===== src/rtl/wb_sched_pkg.sv =====
//==============================================================================
// Module : wb_sched_pkg
// Brief  : Shared state encoding and constants for the write-back port scheduler.
// Rev    : 1.0
//==============================================================================
`default_nettype none

package wb_sched_pkg;

    typedef enum logic [1:0] {
        IDLE     = 2'd0,
        WAIT_MEM = 2'd1,
        SECOND   = 2'd2
    } wb_state_e;

    localparam logic [4:0] REG_ZERO  = 5'd0;
    localparam int         TIMEOUT_W = 8;

endpackage

`default_nettype wire


===== src/rtl/wb_port_scheduler_if.sv =====
//==============================================================================
// Module : wb_port_scheduler_if
// Brief  : W-stage, data-memory response and register-file write port bundle.
// Rev    : 1.0
//==============================================================================
`default_nettype none

interface wb_port_scheduler_if;
    logic        FlushW;
    logic        wb_valid_W;
    logic [4:0]  A3_W;
    logic [4:0]  A4_W;
    logic [31:0] Res3_W;
    logic [31:0] Res4_W;
    logic        mem_load_W;
    logic        mem_rvalid;
    logic [31:0] mem_rdata;
    logic        rf_we;
    logic [4:0]  rf_wa;
    logic [31:0] rf_wd;
    logic        StallW_req;
    logic        busy;
    logic        mem_timeout;

    modport slave (
        input  FlushW, wb_valid_W, A3_W, A4_W, Res3_W, Res4_W,
               mem_load_W, mem_rvalid, mem_rdata,
        output rf_we, rf_wa, rf_wd, StallW_req, busy, mem_timeout
    );

    modport master (
        output FlushW, wb_valid_W, A3_W, A4_W, Res3_W, Res4_W,
               mem_load_W, mem_rvalid, mem_rdata,
        input  rf_we, rf_wa, rf_wd, StallW_req, busy, mem_timeout
    );
endinterface

`default_nettype wire


===== src/rtl/wb_sched_watchdog.sv =====
//==============================================================================
// Module : wb_sched_watchdog
// Brief  : WAIT_MEM cycle counter; flags expiry in the last allowed wait cycle.
// Rev    : 1.0
//==============================================================================
`default_nettype none

module wb_sched_watchdog
    import wb_sched_pkg::*;
#(
    parameter int TIMEOUT_CYCLES = 255
) (
    input  wire logic clk,
    input  wire logic reset,
    input  wire logic clear_i,
    input  wire logic count_i,
    output logic      expired_o
);

    // Expiry is seen during the final wait cycle so the FSM leaves on that edge.
    localparam logic [TIMEOUT_W-1:0] LIMIT = TIMEOUT_W'(TIMEOUT_CYCLES - 1);

    logic [TIMEOUT_W-1:0] count_q;

    always_ff @(posedge clk or posedge reset) begin
        if (reset) begin
            count_q <= '0;
        end else if (clear_i) begin
            count_q <= '0;
        end else if (count_i) begin
            count_q <= count_q + TIMEOUT_W'(1);
        end
    end

    assign expired_o = count_i && (count_q == LIMIT);

endmodule

`default_nettype wire


===== src/rtl/wb_port_scheduler.sv =====
//==============================================================================
// Module : wb_port_scheduler
// Brief  : Serialises up to two W-stage results onto one register-file write port.
//          Optional memory watchdog: define WB_MEM_TIMEOUT_EN.
// Rev    : 1.0
//==============================================================================
`default_nettype none

module wb_port_scheduler
    import wb_sched_pkg::*;
#(
    parameter int TIMEOUT_CYCLES = 255
) (
    input  wire logic          clk,
    input  wire logic          reset,
    wb_port_scheduler_if.slave bus
);

    wb_state_e   state_q;
    logic [4:0]  a3_q;
    logic [4:0]  a4_q;
    logic [31:0] res4_q;
    logic        rf_we_q;
    logic [4:0]  rf_wa_q;
    logic [31:0] rf_wd_q;

    logic w_accept;
    logic w_expired;

    assign w_accept = (state_q == IDLE) && bus.wb_valid_W && !bus.FlushW;

`ifdef WB_MEM_TIMEOUT_EN
    logic mem_timeout_q;

    wb_sched_watchdog #(
        .TIMEOUT_CYCLES (TIMEOUT_CYCLES)
    ) u_watchdog (
        .clk       (clk),
        .reset     (reset),
        .clear_i   (w_accept && bus.mem_load_W),
        .count_i   (state_q == WAIT_MEM),
        .expired_o (w_expired)
    );

    // A response arriving in the expiry cycle wins over the timeout.
    always_ff @(posedge clk or posedge reset) begin
        if (reset) begin
            mem_timeout_q <= 1'b0;
        end else begin
            mem_timeout_q <= w_expired && !bus.mem_rvalid;
        end
    end

    assign bus.mem_timeout = mem_timeout_q;
`else
    logic w_unused_timeout_cfg;

    assign w_unused_timeout_cfg = ^TIMEOUT_CYCLES;
    assign w_expired            = 1'b0;
    assign bus.mem_timeout      = 1'b0;
`endif

    always_ff @(posedge clk or posedge reset) begin
        if (reset) begin
            state_q <= IDLE;
            a3_q    <= REG_ZERO;
            a4_q    <= REG_ZERO;
            res4_q  <= '0;
            rf_we_q <= 1'b0;
            rf_wa_q <= REG_ZERO;
            rf_wd_q <= '0;
        end else begin
            rf_we_q <= 1'b0;
            case (state_q)
                IDLE: begin
                    if (w_accept) begin
                        a3_q   <= bus.A3_W;
                        a4_q   <= bus.A4_W;
                        res4_q <= bus.Res4_W;
                        if (bus.mem_load_W) begin
                            state_q <= WAIT_MEM;
                        end else begin
                            if (bus.A3_W != REG_ZERO) begin
                                rf_we_q <= 1'b1;
                                rf_wa_q <= bus.A3_W;
                                rf_wd_q <= bus.Res3_W;
                            end else if (bus.A4_W != REG_ZERO) begin
                                rf_we_q <= 1'b1;
                                rf_wa_q <= bus.A4_W;
                                rf_wd_q <= bus.Res4_W;
                            end
                            if ((bus.A3_W != REG_ZERO) && (bus.A4_W != REG_ZERO)) begin
                                state_q <= SECOND;
                            end
                        end
                    end
                end
                WAIT_MEM: begin
                    if (bus.mem_rvalid || w_expired) begin
                        if (bus.mem_rvalid && (a3_q != REG_ZERO)) begin
                            rf_we_q <= 1'b1;
                            rf_wa_q <= a3_q;
                            rf_wd_q <= bus.mem_rdata;
                        end
                        state_q <= (a4_q != REG_ZERO) ? SECOND : IDLE;
                    end
                end
                SECOND: begin
                    // Only entered with a nonzero latched A4.
                    rf_we_q <= 1'b1;
                    rf_wa_q <= a4_q;
                    rf_wd_q <= res4_q;
                    state_q <= IDLE;
                end
                default: state_q <= IDLE;
            endcase
        end
    end

    assign bus.rf_we      = rf_we_q;
    assign bus.rf_wa      = rf_wa_q;
    assign bus.rf_wd      = rf_wd_q;
    assign bus.busy       = (state_q != IDLE);
    assign bus.StallW_req = bus.wb_valid_W && (state_q != IDLE);

endmodule

`default_nettype wire

===== src/flat_wrapper.sv =====
// flat-port wrapper written by rule: the top's interface ports become plain ports
module wb_port_scheduler_flat import wb_sched_pkg::*;
#(
    parameter int TIMEOUT_CYCLES = 255
)
  (clk, reset, bus_FlushW, bus_wb_valid_W, bus_A3_W, bus_A4_W, bus_Res3_W, bus_Res4_W, bus_mem_load_W, bus_mem_rvalid, bus_mem_rdata, bus_rf_we, bus_rf_wa, bus_rf_wd, bus_StallW_req, bus_busy, bus_mem_timeout);
  wb_port_scheduler_if bus_i ();
  input  wire logic clk;
  input  wire logic reset;
  input wire logic [$bits(bus_i.FlushW)-1:0] bus_FlushW;
  input wire logic [$bits(bus_i.wb_valid_W)-1:0] bus_wb_valid_W;
  input wire logic [$bits(bus_i.A3_W)-1:0] bus_A3_W;
  input wire logic [$bits(bus_i.A4_W)-1:0] bus_A4_W;
  input wire logic [$bits(bus_i.Res3_W)-1:0] bus_Res3_W;
  input wire logic [$bits(bus_i.Res4_W)-1:0] bus_Res4_W;
  input wire logic [$bits(bus_i.mem_load_W)-1:0] bus_mem_load_W;
  input wire logic [$bits(bus_i.mem_rvalid)-1:0] bus_mem_rvalid;
  input wire logic [$bits(bus_i.mem_rdata)-1:0] bus_mem_rdata;
  output wire logic [$bits(bus_i.rf_we)-1:0] bus_rf_we;
  output wire logic [$bits(bus_i.rf_wa)-1:0] bus_rf_wa;
  output wire logic [$bits(bus_i.rf_wd)-1:0] bus_rf_wd;
  output wire logic [$bits(bus_i.StallW_req)-1:0] bus_StallW_req;
  output wire logic [$bits(bus_i.busy)-1:0] bus_busy;
  output wire logic [$bits(bus_i.mem_timeout)-1:0] bus_mem_timeout;
  assign bus_i.FlushW = bus_FlushW;
  assign bus_i.wb_valid_W = bus_wb_valid_W;
  assign bus_i.A3_W = bus_A3_W;
  assign bus_i.A4_W = bus_A4_W;
  assign bus_i.Res3_W = bus_Res3_W;
  assign bus_i.Res4_W = bus_Res4_W;
  assign bus_i.mem_load_W = bus_mem_load_W;
  assign bus_i.mem_rvalid = bus_mem_rvalid;
  assign bus_i.mem_rdata = bus_mem_rdata;
  assign bus_rf_we = bus_i.rf_we;
  assign bus_rf_wa = bus_i.rf_wa;
  assign bus_rf_wd = bus_i.rf_wd;
  assign bus_StallW_req = bus_i.StallW_req;
  assign bus_busy = bus_i.busy;
  assign bus_mem_timeout = bus_i.mem_timeout;
  wb_port_scheduler #(.TIMEOUT_CYCLES(TIMEOUT_CYCLES)) u_core (.clk(clk), .reset(reset), .bus(bus_i));
endmodule

===== config.mk =====
export PLATFORM = asap7
export DESIGN_NAME = wb_port_scheduler_flat
export DESIGN_NICKNAME = d
export VERILOG_FILES = /design/src/rtl/wb_sched_pkg.sv /design/src/rtl/wb_port_scheduler_if.sv /design/src/rtl/wb_sched_watchdog.sv /design/src/rtl/wb_port_scheduler.sv /design/src/flat_wrapper.sv
export SDC_FILE = /design/constraint.sdc
export NUM_CORES = 1
export LEC_CHECK = 0
export BUFFER_PORTS_ARGS = -buffer_cell BUFx2_ASAP7_75t_R
export CAP_MARGIN = 5
export CORE_ASPECT_RATIO = 0.5
export CORE_UTILIZATION = 28
export CORNER = BC
export CTS_CLUSTER_SIZE = 20
export DETAILED_ROUTE_END_ITERATION = 10
export PLACE_DENSITY_LB_ADDON = 0.15
export SYNTH_ARGS = -nofsm -noshare
export SYNTH_HDL_FRONTEND = slang
export SYNTH_SLANG_ARGS = --single-unit

===== constraint.sdc =====
# times in ps, capacitances in fF
create_clock -name clk -period 210 [get_ports clk]
set_input_delay 21 -clock clk [delete_from_list [all_inputs] [get_ports clk]]
set_output_delay 21 -clock clk [all_outputs]
set_load 0.5 [all_outputs]

==> flow_summary.ini, run 1 <==
[setup_path]
cp-endpoint = u_core.bus.rf_wd[29]
crit_cells = 6
critical-path-max-stage-delay_ps = 54
start_kind = flip-flop
crit_family = flip-flops
critPathLaunch = u_core.state_q[1]
crit_path_end_kind = flip-flop
r2r-end = u_core.bus.rf_wd[29]
arrival_ps = 227
required_ps = 237
slowest_stage = DFFASRHQNx1
rr_worst_depth = 6
reg2reg_from = u_core.state_q[1]
crit_chain = AND5x1 > AOI221x1 > BUFx6f > BUFx3 > NAND2x1 > OA21x2
cp_max_fo = 19
crit_buf_inv = 2
critPathKind = reg2reg
r2r_slack_ps = 10

[power_and_ir_drop]
p_seq_share_pct = 41.0
p_leak_nw = 46.3
switchingPower_mw = 0.714
clock_power_share_pct = 23.4
power.internal_mw = 1.66
netSwitchingFraction_pct = 30.1
powerDensity_nw_per_um2 = 26100
combPwrFrac_pct = 35.6
ir_worst_vdd_mv = 6.93

[global_route]
grt_first_pass_wirelength_um = 2810
track_usage_pct = 7.22
grt_pass1_vias = 5488
overflow = 0
grt_start_max_net_pins = 34

[floorplanning]
row_count = 40
die_width_um = 24.0
die_h_um = 13.0
io_pins = 153
die_area_um2 = 312
start_util_pct = 28.6
coreArea_um2 = 237

[clock_network]
clk_pin_slew_ps = 13
clock_latency_ps = 41
ctsResizeCount = 0
postCtsSetupBuffers = 0
cts_buffers = 9
cts_sinks = 82
cts_tree = done
clock-root-buffer = BUFx8
cts_buffer_depth = 2
cts_max_level = 3

[run_status]
status = finished clean

[sta]
tns_ps = 0
fmax_mhz = 5010
fin_skew_ps = 2.34
worst_slew_pin_slew_ps = 64.0
relSlewSlack_pct = 80.0
finalHoldViolCount = 0
fin_crit_ps = 200
hold_ws_ps = 2.01
maxSlewViolCount = 0
rsz0062_at_grt = no
fin_crit_sh_pct = 95.1
setup_viol = 0

[layout]
postLayoutCoreUtil_pct = 38.3
n_antenna_cell = 0
final_cell_mix = 195 x BUFx2, 83 x NAND2x1, 82 x DFFASRHQNx1, 82 x TIEHIx1, 79 x OA21x2
fillers = 1248
syn_to_final_growth_pct = 34.0
drive_above_1_share_pct = 46.2
final_cells = 848
fin_nets = 875
layout.cells.most_common = BUFx2

[placement]
place_hpwl_um = 1320
dp.cells = 788
place_congestion = 0.541
portBuffers = 151

[routing]
drc_errors = 0
via_per_inst = 6.69
vias = 5674
dr_wl_m3_um = 854
routed_wirelength_um = 1820
route.layer.m2.wl_um = 742
dr_wl_m4_um = 130
drtIter0Drc = 120
drt_first_pass_iters = 3
ant_nets = 0
routedWlPerCell_um = 2.14

[logic_synthesis]
yosysSeqAreaShare_pct = 45.8
syn_area_um2 = 67.9
yosysWarnings = 1
syn_inst = 485
avgSynthCellArea_um2 = 0.140
yosys.area.top_type_share_pct = 45.8
synth.distinct_cells = 22
synth_top_cell_by_area = DFFASRHQNx1
synth-seq-cells = 82
synth_area_leaders = DFFASRHQNx1 46%, OA21x2 12%, NAND2x1 11%, AO221x1 8.0%, AND2x2 4.8%

[hold_path]
hold_class = in2reg

[job]
maxCapViolations = 0
## worst reg2reg max path, stage by stage (launching register included)
cell         delay, ps
DFFASRHQNx1         54
AND5x1              36
AOI221x1            16
BUFx6f              24
BUFx3               30
NAND2x1             10
OA21x2              16
## sequential cells by signal, indices dropped and copies added, names as in the netlist
register	flops
u_core.state_q	2
u_core.bus.rf_wa	5
u_core.bus.rf_wd	32
u_core.bus.rf_we	1
u_core.a3_q	5
u_core.a4_q	5
u_core.res4_q	32
## cells in the mapped netlist (all sizes together)
| master | count |
|---|---|
| OAI22 | 5 |
| NAND2 | 83 |
| AO21 | 34 |
| NOR2 | 34 |
| OR2 | 1 |
| OR5 | 2 |
| AND2 | 37 |
| AO221 | 37 |
| AOI221 | 1 |
| OR3 | 1 |
| AND4 | 2 |
| INV | 46 |
| TIELO | 1 |
| OR4 | 1 |
| AND5 | 3 |
| DFFASRHQN | 82 |
| AND3 | 1 |
| OA21 | 79 |
| BUF | 34 |
| TIEHI | 1 |
## power by group through the flow
stage / clock [mW] / sequential, mW / combinational [mW]
after floorplan: 0 / 0.973 / 0.580
after global placement: 0 / 0.988 / 0.831
after detailed placement: 0 / 0.987 / 0.832
after CTS: 0.566 / 0.976 / 0.853
after global routing: 0.582 / 0.987 / 0.894
final: 0.556 / 0.974 / 0.844
## routing by layer
layer	GRT usage, %	up-vias	part of all wire, %
M5	2.28	0	4.9
M3	14.2	311	47
M7	0	-	0
M1	-	2109	-
M4	2.57	129	7.2
M2	16.3	3125	41
M6	0	0	0
## kinds of logic after synthesis
family | Yosys count | share of synthesized area, %
AO/OA/AOI/OAI | 156 | 25.6
buffers and inverters | 80 | 6.92
flip-flops | 82 | 45.8
other | 2 | 0.129
AND/OR/NAND/NOR | 165 | 21.6
## stage by stage
step | worst slack (ps) | power (mW) | instance area [um2]
floorplan | 11.4 | 1.55 | 71.4
global placement | 17.0 | 1.82 | 84.9
detailed placement | 15.8 | 1.82 | 84.9
CTS | 12.7 | 2.40 | 90.9
global route | 4.59 | 2.46 | 90.9
finish | 10.4 | 2.37 | 90.9
## area by class of cell
| type | count | area [um2] | area share, % |
|---|---|---|---|
| Timing Repair Buffer | 220 | 17.0 | 18.7 |
| Multi-Input combinational cell | 321 | 32.0 | 35.2 |
| Tap cell | 80 | 2.33 | 2.57 |
| Tie cell | 83 | 3.63 | 3.99 |
| Clock buffer | 14 | 2.62 | 2.89 |
| Clock inverter | 2 | 0.160 | 0.176 |
| Inverter | 46 | 2.03 | 2.23 |
| Sequential cell | 82 | 31.1 | 34.2 |
## what timing repair did
action,4_1_cts,5_1_grt
hold buffers,44,0
setup endpoints to repair,0,0
hold endpoints to repair,54,0
## worst min path at each step
| stage | cells past startpoint | slack (ps) | to | startpoint |
|---|---|---|---|---|
| global route | 3 | 0.2 | u_core.state_q[0] | bus_mem_rvalid |
| floorplan | 1 | 26 | u_core.res4_q[0] | bus_Res4_W[0] |
| global placement | 2 | 33 | u_core.res4_q[7] | reset |
| detailed placement | 2 | 33 | u_core.res4_q[7] | reset |
| finish | 3 | 2 | u_core.state_q[0] | bus_mem_rvalid |
| CTS | 3 | 0.1 | u_core.state_q[0] | bus_mem_rvalid |
(Power assumes the default switching activity.)
==> inputs of run 2 (changes only) <==
CORE_MARGIN = 3   (was not set)
CORE_UTILIZATION = 45   (was 28)
SYNTH_HIERARCHICAL = 1   (was not set)
SYNTH_MINIMUM_KEEP_SIZE = 0   (was not set)
==> flow_summary.ini, run 2 <==
[run_status]
status = finished clean

[placement]
preCtsSetupSlack_ps = 10.3
dpl_cell_area_um2 = 85.9
portBuffers = 151
place_hpwl_um = 1550
dp.cells = 776
place_congestion = 0.562

[setup_path]
slowest_stage = DFFASRHQNx1
cp_max_fo = 20
crit_chain = BUFx3 > AND3x1 > AOI221x1 > INVx1 > BUFx6f > OA211x2 > AOI21x1
critPathKind = reg2reg
start_kind = flip-flop
crit_path_end_kind = flip-flop
critical-path-max-stage-delay_ps = 55
arrival_ps = 238
required_ps = 245

[global_route]
grt_first_pass_wirelength_um = 3120
track_usage_pct = 7.14
grt_start_max_net_pins = 35
overflow = 0
grt_pass1_vias = 5712

[power_and_ir_drop]
p_leak_nw = 50.8
ir_worst_vdd_mv = 5.52
powerDensity_nw_per_um2 = 25500

[clock_network]
clock_latency_ps = 48
cts_tree = done
cts_buffer_depth = 2
ctsResizeCount = 0
clock-root-buffer = BUFx4
cts_max_level = 3
cts_buffers = 9
clk_pin_slew_ps = 19
cts_sinks = 82

[logic_synthesis]
async_reset_ff_share_pct = 100
ys.flop_type = DFFASRHQNx1
synth_top_cell_by_area = DFFASRHQNx1
synth_most_common_cell = DFFASRHQNx1
yosysSeqAreaShare_pct = 44.8
syn_area_um2 = 69.4
yosysWarnings = 33
netlist_top_cells_count = 82 x DFFASRHQNx1, 79 x INVx1, 65 x AOI21x1, 46 x NAND2x1, 46 x OA21x2
synth.distinct_cells = 27
synth_area_leaders = DFFASRHQNx1 45%, AOI21x1 11%, AOI22x1 7.6%, OA21x2 6.8%, NAND2x1 5.8%
avgSynthCellArea_um2 = 0.141
yosys.area.top_type_share_pct = 44.8
synth-seq-cells = 82
syn_inst = 493

[routing]
drc_errors = 0
vias = 5940
routedWlPerCell_um = 2.27
ant_nets = 0
drtIter0Drc = 89
drt_first_pass_iters = 4
via_per_inst = 6.58
dr_wl_m3_um = 883
route.layer.m2.wl_um = 677
dr_wl_m4_um = 282
routed_wirelength_um = 2050

[layout]
finalInstanceArea_um2 = 95.6
drive_above_1_share_pct = 51.0
final_cells = 903
final_cell_mix = 264 x BUFx2, 82 x DFFASRHQNx1, 82 x TIEHIx1
fin_nets = 950
multi_input_area_um2 = 31.8
ff_latch_area_um2 = 31.1
layout.cells.most_common = BUFx2
fillers = 808
n_antenna_cell = 0
syn_to_final_growth_pct = 37.7

[sta]
fin_crit_sh_pct = 96.6
maxSlewViolCount = 0
finalHoldViolCount = 0
worst_slew_pin_slew_ps = 93.4
setup_viol = 0
fin_crit_ps = 203
timing.final.ws_setup_ps = 7.14
fmax_mhz = 4930
fin_skew_ps = 3.12
tns_ps = 0
rsz0062_at_grt = no
relSlewSlack_pct = 70.8

[floorplanning]
io_pins = 153
coreArea_um2 = 146
die_area_um2 = 348
die_width_um = 23.6
row_count = 31
start_util_pct = 47.4
die_h_um = 14.8

[job]
maxCapViolations = 0

[hold_path]
hold_class = in2reg
-- run 2: cell types whose count changed after synthesis, moves of 33 or more --
| cell | previous run | this run |
|---|---|---|
| AO221x1 | 37 | 4 |
| AOI21x1 | 0 | 65 |
| AOI22x1 | 0 | 36 |
| INVx1 | 46 | 79 |
| NAND2x1 | 83 | 46 |
| OA211x2 | 0 | 34 |
| OA21x2 | 79 | 46 |
-- run 2: worst max-delay path: cells and delay by family, from the launching register on --
family                 cells  cell delay (ps)
AO/OA/AOI/OAI              3               58
flip-flops                 1               55
AND/OR/NAND/NOR            1               15
buffers and inverters      3               57
-- run 2: report_power, final --
| part | internal [mW] | leakage [nW] | switching (mW) |
|---|---|---|---|
| sequential | 0.892 | 10.0 | 0.170 |
| clock | 0.147 | 1.16 | 0.211 |
| combinational | 0.548 | 39.6 | 0.471 |
-- run 2: metrics by stage --
stage	hold WS (ps)	total power [mW]	util, %
2_1_floorplan	25.9	1.73	-
3_3_place_gp	39.2	2.05	58.7
3_5_place_dp	39.4	2.06	58.7
4_1_cts	0.0947	2.46	65.2
5_1_grt	0.0759	2.54	65.3
6_report	1.67	2.44	65.3
-- run 2: area by class of cell --
cell class,instances,share of cell area (%)
multi-input combinational,291,33.2
tap,62,1.89
timing repair buffer,292,23.4
tie,83,3.80
clock inverter,4,0.351
clock buffer,10,1.20
sequential,82,32.5
inverter,79,3.63
-- run 2: repair_timing --
item / 4_1_cts / 5_1_grt
setup endpoints to repair: 0 / 0
setup buffers: 0 / 0
endpoints found under the hold margin: 99 / 2
hold buffers: 111 / 2
-- run 2: kinds of logic after synthesis --
| kind of cell | Yosys count | share of synthesized area, % |
|---|---|---|
| XOR/XNOR | 1 | 0.231 |
| AND/OR/NAND/NOR | 101 | 13.0 |
| flip-flops | 82 | 44.8 |
| other | 2 | 0.126 |
| buffers and inverters | 118 | 9.39 |
| AO/OA/AOI/OAI | 189 | 32.5 |
-- run 2: path summary, 6_finish.rpt --
path | slack [ps] | endpoint | from | cells past startpoint
hold / removal | 2 | u_core/res4_q[28] | bus_Res4_W[28] | 3
setup reg to reg | 7 | u_core/bus.rf_wd[12] | u_core/state_q[1] | 7
hold reg to reg | 39 | u_core/bus.rf_wd[28] | u_core/bus.rf_wd[28] | 1
max in group asynchronous | 143 | u_core/res4_q[28] | reset | 4
setup / recovery | 7 | u_core/bus.rf_wd[12] | u_core/state_q[1] | 7
min in group asynchronous | 3 | u_core/bus.rf_wd[17] | reset | 3
-- run 2: metal layers --
metal  up-vias  part of all wire [%]  global-route usage, %
M5           0                    10                   4.28
M7           -                     0                      0
M1        2261                     -                      -
M3         401                    43                   12.8
M2        3176                    33                   14.2
M4         102                    14                   3.96
M6           0                     0                      0
